File: src/rtl/gcd_arbiter_if.sv
// Bundle between requesters/GCD core (master side) and the gcd_arbiter (slave side).
// Requester operands are packed per index: requester i at [i*W +: W].
interface gcd_arbiter_if #(
    parameter int unsigned N_REQ = 4,
    parameter int unsigned W     = 4
);
    logic [N_REQ-1:0]   req;
    logic [N_REQ*W-1:0] xin_bus;
    logic [N_REQ*W-1:0] yin_bus;
    logic [N_REQ-1:0]   gnt;
    logic [N_REQ-1:0]   done;
    logic [W-1:0]       gcd_out;
    logic               err;
    logic               busy;
    logic               core_go;
    logic [W-1:0]       core_x;
    logic [W-1:0]       core_y;
    logic               core_gld;
    logic [W-1:0]       core_gcd;

    modport slave (
        input  req, xin_bus, yin_bus, core_gld, core_gcd,
        output gnt, done, gcd_out, err, busy, core_go, core_x, core_y
    );

    modport master (
        output req, xin_bus, yin_bus, core_gld, core_gcd,
        input  gnt, done, gcd_out, err, busy, core_go, core_x, core_y
    );
endinterface

File: src/rtl/gcd_arbiter.sv
// Round-robin arbiter sharing one GCD core among N_REQ requesters, with zero-operand
// bypass and a WAIT watchdog. All outputs are registered.
module gcd_arbiter #(
    parameter int unsigned N_REQ   = 4,
    parameter int unsigned W       = 4,
    parameter int unsigned TIMEOUT = 64
) (
    input  logic         clk,
    input  logic         clr,
    gcd_arbiter_if.slave bus
);
    localparam int unsigned IW = $clog2(N_REQ);
    localparam int unsigned CW = $clog2(TIMEOUT);

    typedef enum logic [2:0] {StIdle, StIssue, StWait, StCapture, StResp} state_t;

    state_t           r_state;
    logic [IW-1:0]    r_idx;
    logic [IW-1:0]    r_ptr;
    logic [W-1:0]     r_x;
    logic [W-1:0]     r_y;
    logic [CW-1:0]    r_wd;
    logic [N_REQ-1:0] r_gnt;
    logic [N_REQ-1:0] r_done;
    logic [W-1:0]     r_gcd_out;
    logic             r_err;
    logic             r_busy;
    logic             r_go;

    logic             w_found;
    logic [IW-1:0]    w_pick;
    logic [IW-1:0]    w_cand;
    logic [W-1:0]     w_x;
    logic [W-1:0]     w_y;
    logic [N_REQ-1:0] w_pick_oh;
    logic [N_REQ-1:0] w_idx_oh;

    // First asserted request at or above the pointer, wrapping.
    always_comb begin
        w_found = 1'b0;
        w_pick  = '0;
        w_cand  = '0;
        for (int k = 0; k < int'(N_REQ); k++) begin
            w_cand = IW'((32'(r_ptr) + 32'(k)) % N_REQ);
            if (!w_found && bus.req[w_cand]) begin
                w_found = 1'b1;
                w_pick  = w_cand;
            end
        end
    end

    assign w_x       = bus.xin_bus[32'(w_pick)*W +: W];
    assign w_y       = bus.yin_bus[32'(w_pick)*W +: W];
    assign w_pick_oh = N_REQ'(1) << w_pick;
    assign w_idx_oh  = N_REQ'(1) << r_idx;

    always_ff @(posedge clk or negedge clr) begin
        if (!clr) begin
            r_state   <= StIdle;
            r_idx     <= '0;
            r_ptr     <= '0;
            r_x       <= '0;
            r_y       <= '0;
            r_wd      <= '0;
            r_gnt     <= '0;
            r_done    <= '0;
            r_gcd_out <= '0;
            r_err     <= 1'b0;
            r_busy    <= 1'b0;
            r_go      <= 1'b0;
        end else begin
            r_gnt  <= '0;
            r_done <= '0;
            unique case (r_state)
                StIdle: begin
                    if (w_found) begin
                        r_idx   <= w_pick;
                        r_x     <= w_x;
                        r_y     <= w_y;
                        r_gnt   <= w_pick_oh;
                        r_busy  <= 1'b1;
                        // go is registered, so the bypass decision is made here
                        r_go    <= (w_x != '0) && (w_y != '0);
                        r_state <= StIssue;
                    end
                end
                StIssue: begin
                    if ((r_x == '0) || (r_y == '0)) begin
                        r_gcd_out <= r_x | r_y;
                        r_err     <= 1'b0;
                        r_done    <= w_idx_oh;
                        r_state   <= StResp;
                    end else begin
                        r_wd    <= '0;
                        r_state <= StWait;
                    end
                end
                StWait: begin
                    if (bus.core_gld) begin
                        r_go    <= 1'b0;
                        r_state <= StCapture;
                    end else if (r_wd == CW'(TIMEOUT - 1)) begin
                        r_gcd_out <= '0;
                        r_err     <= 1'b1;
                        r_go      <= 1'b0;
                        r_done    <= w_idx_oh;
                        r_state   <= StResp;
                    end else begin
                        r_wd <= r_wd + 1'b1;
                    end
                end
                StCapture: begin
                    r_gcd_out <= bus.core_gcd;
                    r_err     <= 1'b0;
                    r_done    <= w_idx_oh;
                    r_state   <= StResp;
                end
                StResp: begin
                    r_busy  <= 1'b0;
                    r_ptr   <= (r_idx == IW'(N_REQ - 1)) ? '0 : r_idx + 1'b1;
                    r_state <= StIdle;
                end
                default: r_state <= StIdle;
            endcase
        end
    end

    assign bus.gnt     = r_gnt;
    assign bus.done    = r_done;
    assign bus.gcd_out = r_gcd_out;
    assign bus.err     = r_err;
    assign bus.busy    = r_busy;
    assign bus.core_go = r_go;
    assign bus.core_x  = r_x;
    assign bus.core_y  = r_y;
endmodule

File: src/flat_wrapper.sv
// flat-port wrapper written by rule: the top's interface ports become plain ports
module gcd_arbiter_flat 
#(
    parameter int unsigned N_REQ   = 4,
    parameter int unsigned W       = 4,
    parameter int unsigned TIMEOUT = 64
)
  (clk, clr, bus_req, bus_xin_bus, bus_yin_bus, bus_core_gld, bus_core_gcd, bus_gnt, bus_done, bus_gcd_out, bus_err, bus_busy, bus_core_go, bus_core_x, bus_core_y);
  gcd_arbiter_if #(.N_REQ(N_REQ), .W(W)) bus_i ();
  input  logic clk;
  input  logic clr;
  input wire logic [$bits(bus_i.req)-1:0] bus_req;
  input wire logic [$bits(bus_i.xin_bus)-1:0] bus_xin_bus;
  input wire logic [$bits(bus_i.yin_bus)-1:0] bus_yin_bus;
  input wire logic [$bits(bus_i.core_gld)-1:0] bus_core_gld;
  input wire logic [$bits(bus_i.core_gcd)-1:0] bus_core_gcd;
  output wire logic [$bits(bus_i.gnt)-1:0] bus_gnt;
  output wire logic [$bits(bus_i.done)-1:0] bus_done;
  output wire logic [$bits(bus_i.gcd_out)-1:0] bus_gcd_out;
  output wire logic [$bits(bus_i.err)-1:0] bus_err;
  output wire logic [$bits(bus_i.busy)-1:0] bus_busy;
  output wire logic [$bits(bus_i.core_go)-1:0] bus_core_go;
  output wire logic [$bits(bus_i.core_x)-1:0] bus_core_x;
  output wire logic [$bits(bus_i.core_y)-1:0] bus_core_y;
  assign bus_i.req = bus_req;
  assign bus_i.xin_bus = bus_xin_bus;
  assign bus_i.yin_bus = bus_yin_bus;
  assign bus_i.core_gld = bus_core_gld;
  assign bus_i.core_gcd = bus_core_gcd;
  assign bus_gnt = bus_i.gnt;
  assign bus_done = bus_i.done;
  assign bus_gcd_out = bus_i.gcd_out;
  assign bus_err = bus_i.err;
  assign bus_busy = bus_i.busy;
  assign bus_core_go = bus_i.core_go;
  assign bus_core_x = bus_i.core_x;
  assign bus_core_y = bus_i.core_y;
  gcd_arbiter #(.N_REQ(N_REQ), .W(W), .TIMEOUT(TIMEOUT)) u_core (.clk(clk), .clr(clr), .bus(bus_i));
endmodule
File: config.mk
export PLATFORM = ihp-sg13g2
export DESIGN_NAME = gcd_arbiter_flat
export DESIGN_NICKNAME = d
export VERILOG_FILES = /design/src/rtl/gcd_arbiter_if.sv /design/src/rtl/gcd_arbiter.sv /design/src/flat_wrapper.sv
export SDC_FILE = /design/constraint.sdc
export NUM_CORES = 1
export LEC_CHECK = 0
export BUFFER_PORTS_ARGS = -buffer_cell sg13g2_buf_2
export CELL_PAD_IN_SITES_DETAIL_PLACEMENT = 1
export CELL_PAD_IN_SITES_GLOBAL_PLACEMENT = 1
export CORE_MARGIN = 22
export CORE_UTILIZATION = 44
export DETAILED_ROUTE_END_ITERATION = 12
export HOLD_SLACK_MARGIN = 0.15
export PLACE_DENSITY_LB_ADDON = 0.1
export SKIP_LAST_GASP = 1
export SYNTH_ARGS = -nofsm -noshare
export SYNTH_HDL_FRONTEND = slang
export SYNTH_SLANG_ARGS = --single-unit
File: constraint.sdc
create_clock -name clk -period 1.9 [get_ports clk]
set_input_delay 0.19 -clock clk [delete_from_list [all_inputs] [get_ports clk]]
set_output_delay 0.19 -clock clk [all_outputs]
set_load 0.01 [all_outputs]
==> results of run 1 <==
[final timing paths]
| path | to | cells past startpoint | startpoint |
|---|---|---|---|
| min | u_core.r_wd[0] | 3 | bus_core_gld |
| min in group asynchronous | u_core.r_idx[0] | 2 | clr |
| max reg2reg | u_core.bus.core_go | 8 | u_core.r_ptr[0] |
| min reg2reg | u_core.bus.busy | 2 | u_core.bus.busy |
| max in group asynchronous | u_core.r_state[1] | 3 | clr |
| max | u_core.bus.core_go | 8 | u_core.r_ptr[0] |
[registers in the layout, indices dropped and copies added, names as in the netlist]
| name | cells |
|---|---|
| u_core.r_wd | 6 |
| u_core.bus.busy | 1 |
| u_core.r_state | 3 |
| u_core.bus.gnt | 4 |
| u_core.bus.err | 1 |
| u_core.bus.core_go | 1 |
| u_core.bus.core_x | 4 |
| u_core.r_idx | 2 |
| u_core.bus.core_y | 4 |
| u_core.r_ptr | 2 |
| u_core.bus.gcd_out | 4 |
| u_core.bus.done | 4 |
[Yosys cell counts, drive strengths merged]
master and count:
a21o 4, a21oi 12, a221oi 1, a22oi 3, and2 3, and3 1
buf 4, dfrbpq 36, inv 9, mux2 12, mux4 8, nand2 20
nand2b 3, nand3 2, nand3b 1, nand4 1, nor2 14, nor2b 5
nor3 11, nor4 4, o21ai 10, or2 2, or3 1, or4 1
xor2 2
[final cells by class]
cell class	instances	area (µm²)	share of cell area, %
multi-input cells	121	1470	35.9
flip-flops and latches	36	1760	43.1
inverters	9	49.0	1.20
clock buffers	9	131	3.19
clock inverters	4	21.8	0.532
repair buffers	74	655	16.0
[worst max-delay path, stage by stage (launching register included)]
cell and delay, ps:
dfrbpq_1 220, nor2b_1 60, or2_1 110, a21oi_2 240, buf_1 240, mux4_1 300
nor4_2 100, nor3_1 60, a21o_1 110
[power by group]
part / switching, mW / internal (mW)
clock network: 0.171 / 0.180
logic: 0.500 / 0.534
registers: 0.154 / 1.42
total: 0.825 / 2.14
[metal layers]
metal	GRT usage, %	share of wire [%]
Metal2	14.2	51
Metal3	10.0	47
Metal4	0	1.4
Metal5	0	0
[metrics by stage]
stage | util [%] | area [µm²] | cells
6_report | 56.6 | 4090 | 253
5_1_grt | 56.6 | 4090 | 253
4_1_cts | 56.6 | 4090 | 253
3_5_place_dp | 54.5 | 3940 | 240
3_3_place_gp | 54.5 | 3940 | 240
2_1_floorplan | - | 3330 | 170
[kinds of logic (layout without fill, tap and decap cells)]
logic type	after synthesis	count (layout)
and+or+nand+nor	69	69
DFF	36	36
muxes	20	20
xor gates and xnor gates	2	2
buffers and inverters	13	96
AOI/OAI and AO/OA	30	30
==> results.json, run 1 <==
{
  "outcome": "completed",
  "synth_fp_nets": 213,
  "synthDistinctLibCells": 30,
  "die_x_um": 131,
  "synth_area_leaders": "dfrbpq_1 (53%), mux4_1 (9.2%), mux2_1 (6.0%), nand2_1 (4.4%), nor2_1 (3.1%)",
  "cp_max_fo": 8,
  "yosysTopAreaCellShare_pct": 52.9,
  "nets": 294,
  "endpoint_kind": "flop",
  "fillers": 466,
  "finalSetupViolCount": 0,
  "dr.pass1.iters": 4,
  "antenna_cells": 0,
  "ant_nets": 0,
  "hold_viol": 0,
  "fin_crit_sh_pct": 82.5,
  "die_area_um2": 17200,
  "period_needed_ps": 1570,
  "critPathArrivalTime_ps": 1670,
  "cts_setup_buffers": 0,
  "syn_inst": 170,
  "setup_tns_ps": 0,
  "clock_latency_ps": 220,
  "core_area_um2": 7220,
  "ys_ff_latch": 36,
  "setup_slack_ps": 332,
  "io_buffers": 65,
  "fmax_mhz": 638,
  "seq_area_frac_synth_pct": 52.9,
  "synthMuxAreaShare_pct": 15.7,
  "vias_per_cell": 6.00,
  "grt_pass1_vias": 1748,
  "hold_buffers": 0,
  "layout_commonest_cell": "buf_2",
  "synth-compound-area-share_pct": 9.42,
  "syn_to_final_growth_pct": 22.8,
  "cts.sinks": 36,
  "wire_per_inst_um": 29.0,
  "grtUsageTotal_pct": 5.92,
  "die_y_um": 131,
  "io_pins": 66,
  "max-vdd-ir-drop_uv": 4840,
  "syn_area_um2": 3330,
  "required_ps": 2000,
  "cap_viol_max_count": 0,
  "gp_congestion": 0.607,
  "cts_resized": 0,
  "drv_fanout": 0,
  "fin_worst_skew_ps": 6.88,
  "drc_errors": 0,
  "final_cell_mix": "buf_2 (65), dfrbpq_1 (36), nand2_1 (20)",
  "clk_path_buf_depth": 2,
  "routed_wl_um": 7330,
  "crit_type": "flop to flop",
  "place_ws_ps": 207,
  "cts_root_buf": "buf_4",
  "syn_avg_cell_area_um2": 19.6,
  "rsz0062_at_grt": "no",
  "dp_hpwl_um": 6120,
  "synth-xor-area-share_pct": 0.871,
  "dr_wl_metal4_um": 105,
  "max_slew.worst_pin.slew_ps": 349,
  "rrSetupSlack_ps": 330,
  "vias": 1517,
  "power.density_nw_per_um2": 724,
  "fin_hold_ws_ps": 208,
  "tritoncts": "done",
  "synth_comb_area_leader": "simple AND/OR/NAND/NOR gates",
  "synth-simple-area-share_pct": 18.1,
  "drive_gt1_share_pct": 31.6,
  "timing.slew.headroom_pct": 86.1,
  "finalMaxSlewViolations": 0,
  "htree_num_levels": 3,
  "fp-row-count": 22,
  "grt_pass1_wl_um": 11300,
  "total_power_mw": 2.96,
  "power_leakage_nw": 196,
  "taps": 0,
  "clkSlewWorstSetupHoldPaths_ps": 40,
  "grt_max_degree": 9,
  "grt_overflow": 0,
  "cts_made_buffers": 9,
  "setup.worst_path.start_class": "flop",
  "hp-class": "input pin to flop",
  "yosysWarnings": 1,
  "grt_antenna_before_repair": 0,
  "initial_utilization_pct": 46.1,
  "wl_metal2_um": 3770,
  "synth_top_area_cell": "dfrbpq_1",
  "drtIter0Drc": 71,
  "metal3_wirelength_um": 3460
}
Note: power is estimated with default switching activity, not from simulation.
==> run 2, diff against run 1 <==
--- a/config.mk
+++ b/config.mk
@@ -5,11 +5,12 @@
 export SDC_FILE = /design/constraint.sdc
 export NUM_CORES = 1
 export LEC_CHECK = 0
+export ABC_AREA = 1
 export BUFFER_PORTS_ARGS = -buffer_cell sg13g2_buf_2
 export CELL_PAD_IN_SITES_DETAIL_PLACEMENT = 1
 export CELL_PAD_IN_SITES_GLOBAL_PLACEMENT = 1
 export CORE_MARGIN = 22
-export CORE_UTILIZATION = 44
+export CORE_UTILIZATION = 36
 export DETAILED_ROUTE_END_ITERATION = 12
 export HOLD_SLACK_MARGIN = 0.15
 export PLACE_DENSITY_LB_ADDON = 0.1
==> constraint.sdc (replaced) <==
create_clock -name clk -period 1.4 [get_ports clk]
set_input_delay 0.14 -clock clk [delete_from_list [all_inputs] [get_ports clk]]
set_output_delay 0.14 -clock clk [all_outputs]
set_load 0.01 [all_outputs]
==> run 2 against run 1 <==
The run now ends with negative setup slack unresolved. Non-clock buffer count is 74 higher. Clock skew is 2.3 ps lower. Flip-flop and latch count stayed put. Die area is 26% higher. Synthesized cell count is 66% higher. Critical path depth is 10 higher. Critical endpoint unchanged. Maximum frequency is 3.1% lower. Via count is 51% higher. Sequential share of layout area is 11 points lower. Global-route usage is 0.54 points higher.
==> results.json, run 2 <==
{
  "clock_latency_ps": 230,
  "yosysMostFrequentCell": "nand2_1",
  "taps": 0,
  "vias": 2284,
  "drc_errors": 0,
  "crit_start": "u_core.r_ptr[0]",
  "grt_pass1_wl_um": 15800,
  "r2r-start": "u_core.r_ptr[0]",
  "ys.flop_type": "dfrbpq_1",
  "outcome": "finished, violations left",
  "grt_pass1_vias": 2531,
  "fin_worst_skew_ps": 4.63,
  "violations": "negative setup slack",
  "hold_viol": 0,
  "synth_commonest_cells": "nand2_1 (82), dfrbpq_1 (36), inv_1 (32), nor2_1 (28), nand3_1 (18)",
  "critPathArrivalTime_ps": 1740,
  "setup.worst_path.start_class": "flop",
  "yosysWarnings": 1,
  "final_area_um2": 5510,
  "setup.worst_path.end": "u_core.bus.core_go",
  "io_pins": 66,
  "initial_utilization_pct": 36.5,
  "rrSetupSlack_ps": -220,
  "core_area_um2": 10500,
  "htree_num_levels": 3,
  "fp-row-count": 27,
  "wire_per_inst_um": 23.2,
  "final_cell_mix": "buf_2 (73), buf_1 (62), nand2_1 (46)",
  "synth_top_area_cell": "dfrbpq_1",
  "syn_to_final_growth_pct": 43.3,
  "whs_path_depth": 4,
  "drv_fanout": 0,
  "cap_viol_max_count": 0,
  "syn_area_um2": 3840,
  "cp_max_fo": 8,
  "drive_gt1_share_pct": 36.9,
  "synthDistinctLibCells": 23,
  "die_y_um": 147,
  "clk_path_buf_depth": 2,
  "finalMaxSlewViolations": 0,
  "r2r_cells": 18,
  "fin_crit_sh_pct": 116,
  "grt_max_degree": 9,
  "seq_area_frac_synth_pct": 45.9,
  "setup_slack_ps": -218,
  "finalSetupViolCount": 10,
  "antenna_cells": 0,
  "rsz0062_at_grt": "yes",
  "die_area_um2": 21700,
  "synth_fp_nets": 326,
  "syn_avg_cell_area_um2": 13.6,
  "placed_area_um2": 4800,
  "io_buffers": 65,
  "vias_per_cell": 5.20,
  "largest_reg_flops": 6,
  "timing.slew.headroom_pct": 87.7,
  "synth_area_leaders": "dfrbpq_1 (46%), nand2_1 (15%), nor2_1 (5.3%), inv_1 (4.5%), nand3_1 (4.2%)",
  "hp-class": "input pin to flop",
  "cts_root_buf": "buf_4",
  "cts_made_buffers": 9,
  "grtUsageTotal_pct": 6.46,
  "routed_wl_um": 10200,
  "timing.rr.end": "u_core.bus.core_go",
  "drtIter0Drc": 149,
  "tritoncts": "done",
  "cts.sinks": 36,
  "dp.cells": 397,
  "required_ps": 1520,
  "endpoint_kind": "flop",
  "nets": 480,
  "fmax_mhz": 618,
  "ant_nets": 0,
  "yosysTopAreaCellShare_pct": 45.9,
  "utilization_pct": 52.3,
  "layout_commonest_cell": "buf_2",
  "grt_antenna_before_repair": 0,
  "regMostFlops": "u_core.r_wd",
  "period_needed_ps": 1620,
  "crit_type": "flop to flop",
  "min_from": "bus_core_gcd[2]",
  "syn_inst": 283,
  "clkSlewWorstSetupHoldPaths_ps": 40,
  "max_slew.worst_pin.slew_ps": 310,
  "stdcell_count": 439,
  "gp_congestion": 0.568,
  "dr.pass1.iters": 4,
  "die_x_um": 147,
  "grt_overflow": 0,
  "dp_hpwl_um": 7910,
  "ys_ff_latch": 36
}
## run 2: cell types whose count changed in the layout (fill, tap and decap cells not counted), sizes merged, moves of 8 or more
cell	delta
buf	+72
nand2	+68
inv	+24
nor2	+21
nand3	+16
mux4	-8
## run 2: final cells by class
class	count	area [µm²]
fill	773	5020
multi-input combinational	209	2020
sequential	36	1770
timing repair buffer	148	1390
inverter	33	189
clock buffer	9	131
clock inverter	4	21.8
## run 2: worst min-delay path by stage
stage | endpoint | slack, ps
after floorplan | u_core.bus.busy | 240
after global placement | u_core.r_wd[4] | 280
after detailed placement | u_core.r_wd[4] | 290
after CTS | u_core.bus.gcd_out[2] | 200
after global routing | u_core.bus.gcd_out[2] | 200
final | u_core.bus.gcd_out[2] | 200
## run 2: repair_timing
item / 4_1_cts / 5_1_grt
setup endpoints to repair: 10 / 29
setup buffers: 18 / 13
pin swaps: 23 / 20
endpoints found under the hold margin: 3 / 0
hold buffers: 2 / 0
resized for setup: 44 / 22
## run 2: logic make-up after synthesis
logic type / Yosys count / synth area share (%)
XOR/XNOR: 3 / 1.13
buffers and inverters: 38 / 6.56
AND/OR/NAND/NOR: 159 / 33.4
flip-flops: 36 / 45.9
multiplexers: 7 / 3.30
AO/OA/AOI/OAI: 40 / 9.76
## run 2: per-stage QoR
step | TNS (ps) | worst slack (ps) | hold WS (ps)
after floorplan | 0 | 2.45 | 237
after global placement | -1100 | -205 | 277
after detailed placement | -1380 | -221 | 286
after CTS | -986 | -147 | 196
after global routing | -2780 | -332 | 202
final | -1640 | -218 | 201
## run 2: per-layer routing
layer	track usage (%)	wire (µm)	part of all wire (%)
Metal3	9.60	4190	41
Metal4	0	67	0.66
Metal5	0	0	0
Metal2	17.2	5950	58
## run 2: critical path: stages, from the launching register on
cell,delay [ps]
dfrbpq_2,240
buf_8,100
nand2_2,40
nand2_2,40
buf_2,80
nand2_2,50
o21ai_1,50
buf_2,120
nand2_2,70
nor2b_2,90
buf_1,100
nor2_2,40
buf_8,90
a22oi_1,110
nand2_2,90
nor2_2,60
nand2_1,60
nand2_2,40
nand2_2,30
Power of run 2 is not shown: default switching activity piles up to over one toggle a cycle in this logic, so the estimate is an artifact.
==> run 3, diff against run 2 <==
==> constraint.sdc (replaced) <==
create_clock -name clk -period 1.4 [get_ports clk]
set_input_delay 0.28 -clock clk [delete_from_list [all_inputs] [get_ports clk]]
set_output_delay 0.28 -clock clk [all_outputs]
set_load 0.01 [all_outputs]
==> run 3 against run 2 <==
The flow still finishes with violations (negative setup slack). Core utilization is 1.1 points lower. Clock-buffer cell count did not move. Flip-flop and latch count is the same. Worst hold slack better by 54 ps. Non-clock buffer count is 14 lower. Sequential share of layout area increased by 0.68 points. Die area stayed put. Critical path depth shrank 1. Worst setup slack gained 74 ps. Critical path type unchanged.
==> results.json, run 3 (synthesis results as in run 2) <==
{
  "drtIter0Drc": 77,
  "fin_worst_skew_ps": 6.42,
  "taps": 0,
  "clkSlewWorstSetupHoldPaths_ps": 40,
  "clk_path_buf_depth": 2,
  "layout_commonest_cell": "buf_2",
  "drive_gt1_share_pct": 40.0,
  "grt_pass1_wl_um": 15400,
  "hold_buffers": 0,
  "outcome": "finished, violations left",
  "setup.worst_path.start_class": "flop",
  "fin_hold_ws_ps": 255,
  "die_area_um2": 21700,
  "grt_antenna_before_repair": 0,
  "cts.sinks": 36,
  "r2r_cells": 17,
  "hold_viol": 0,
  "max_stage_delay_ps": 230,
  "critPathArrivalTime_ps": 1660,
  "cap_viol_max_count": 0,
  "syn_to_final_growth_pct": 40.2,
  "cts_root_buf": "buf_4",
  "setup_tns_ps": -777,
  "fmax_mhz": 648,
  "path_depth": 17,
  "regMostFlops": "u_core.r_wd",
  "cp_cell_sequence": "buf_8 > xnor2_1 > nor2_2 > o21ai_1 > nand2_1 > nor2b_2 > buf_2 > buf_1 > nor2_2 > nand2_2 > nand2_2 > nor2_2 > nand2_2 > nor2_2 > nor2b_2 > nand2_2 > nand2_2",
  "endpoint_kind": "flop",
  "nets": 466,
  "fp-row-count": 27,
  "final_cell_mix": "buf_2 (76), buf_1 (50), nand2_2 (49)",
  "grt_pass1_vias": 2419,
  "cp_top_family": "simple AND/OR/NAND/NOR gates",
  "whs_path_depth": 3,
  "fin_crit_sh_pct": 110,
  "finalMaxSlewViolations": 0,
  "wire_per_inst_um": 23.2,
  "routed_wl_um": 9870,
  "rsz0062_at_grt": "yes",
  "stdcell_count": 425,
  "htree_num_levels": 3,
  "setup_slack_ps": -144,
  "initial_utilization_pct": 36.5,
  "final_area_um2": 5390,
  "dr.pass1.iters": 5,
  "dp_hpwl_um": 7820,
  "core_area_um2": 10500,
  "crit_path_top_delay_cell": "dfrbpq_2",
  "vias": 2216,
  "crit_type": "flop to flop",
  "dp.cells": 398,
  "die_y_um": 147,
  "clock_latency_ps": 230,
  "finalSetupViolCount": 9,
  "ant_nets": 0,
  "period_needed_ps": 1540,
  "gp_congestion": 0.577,
  "cp_max_fo": 4,
  "vias_per_cell": 5.21,
  "max_slew.worst_pin.slew_ps": 329,
  "grt_max_degree": 9,
  "drv_fanout": 0,
  "io_pins": 66,
  "violations": "negative setup slack",
  "critPathMostFrequentCell": "nand2_2",
  "die_x_um": 147,
  "grtUsageTotal_pct": 6.35,
  "antenna_cells": 0,
  "largest_reg_flops": 6,
  "grt_overflow": 0,
  "fillers": 788,
  "hp-class": "input pin to flop",
  "placed_area_um2": 4780,
  "io_buffers": 65,
  "required_ps": 1520,
  "cts_made_buffers": 9,
  "timing.slew.headroom_pct": 86.9,
  "path_buf_inv": 3,
  "drc_errors": 0,
  "tritoncts": "done"
}
-- run 3: changes by cell type in the layout (fill, tap and decap cells not counted), moves of 2 or more --
cell / before / now
a21oi_1: 14 / 12
dlygate4sd3_1: 2 / 0
a21oi_2: 3 / 5
buf_1: 62 / 50
buf_8: 9 / 7
buf_2: 73 / 76
nand2_2: 42 / 49
nand2_1: 46 / 39
-- run 3: layer usage --
layer   vias up  wire (µm)  GRT usage [%]
Metal5        -          0              0
Metal2      974       5650           16.5
Metal4        0         68              0
Metal3       18       4140           9.70
Metal1     1224          -              -
-- run 3: stage by stage --
step	util, %	setup slack, ps
2_1_floorplan	-	2.45
3_3_place_gp	45.3	-228
3_5_place_dp	45.3	-249
4_1_cts	49.0	-145
5_1_grt	51.2	-258
6_report	51.2	-144
-- run 3: worst register-to-register path, stage by stage (launching register included) --
cell and delay (ps):
dfrbpq_2 230, buf_8 90, xnor2_1 110, nor2_2 80, o21ai_1 130, nand2_1 90
nor2b_2 80, buf_2 110, buf_1 90, nor2_2 50, nand2_2 40, nand2_2 50
nor2_2 70, nand2_2 70, nor2_2 60, nor2b_2 40, nand2_2 40, nand2_2 30
-- run 3: final cells by class --
type                       instances  area [µm²]  share of cell area [%]
multi-input combinational        209        2050                    38.1
sequential                        36        1770                    32.7
timing repair buffer             134        1230                    22.9
inverter                          33         189                    3.50
clock buffer                       9         131                    2.42
clock inverter                     4        21.8                   0.404
-- run 3: path summary, 6_finish.rpt --
path	startpoint	end	slack, ps
worst min register to register	u_core.r_wd[4]	u_core.r_wd[4]	300
max in group asynchronous	clr	u_core.bus.core_y[1]	800
min in group asynchronous	clr	u_core.r_wd[1]	280
worst max register to register	u_core.r_ptr[0]	u_core.bus.core_go	-140
worst min-delay path	bus_core_gld	u_core.r_state[0]	260
worst max-delay path	u_core.r_ptr[0]	u_core.bus.core_go	-140
-- run 3: what timing repair did --
item	in CTS	in global routing
setup endpoints to repair	9	27
resized for setup	38	40
pin swaps	24	26
setup buffers	7	9
Power of run 3 is left out for the same reason.
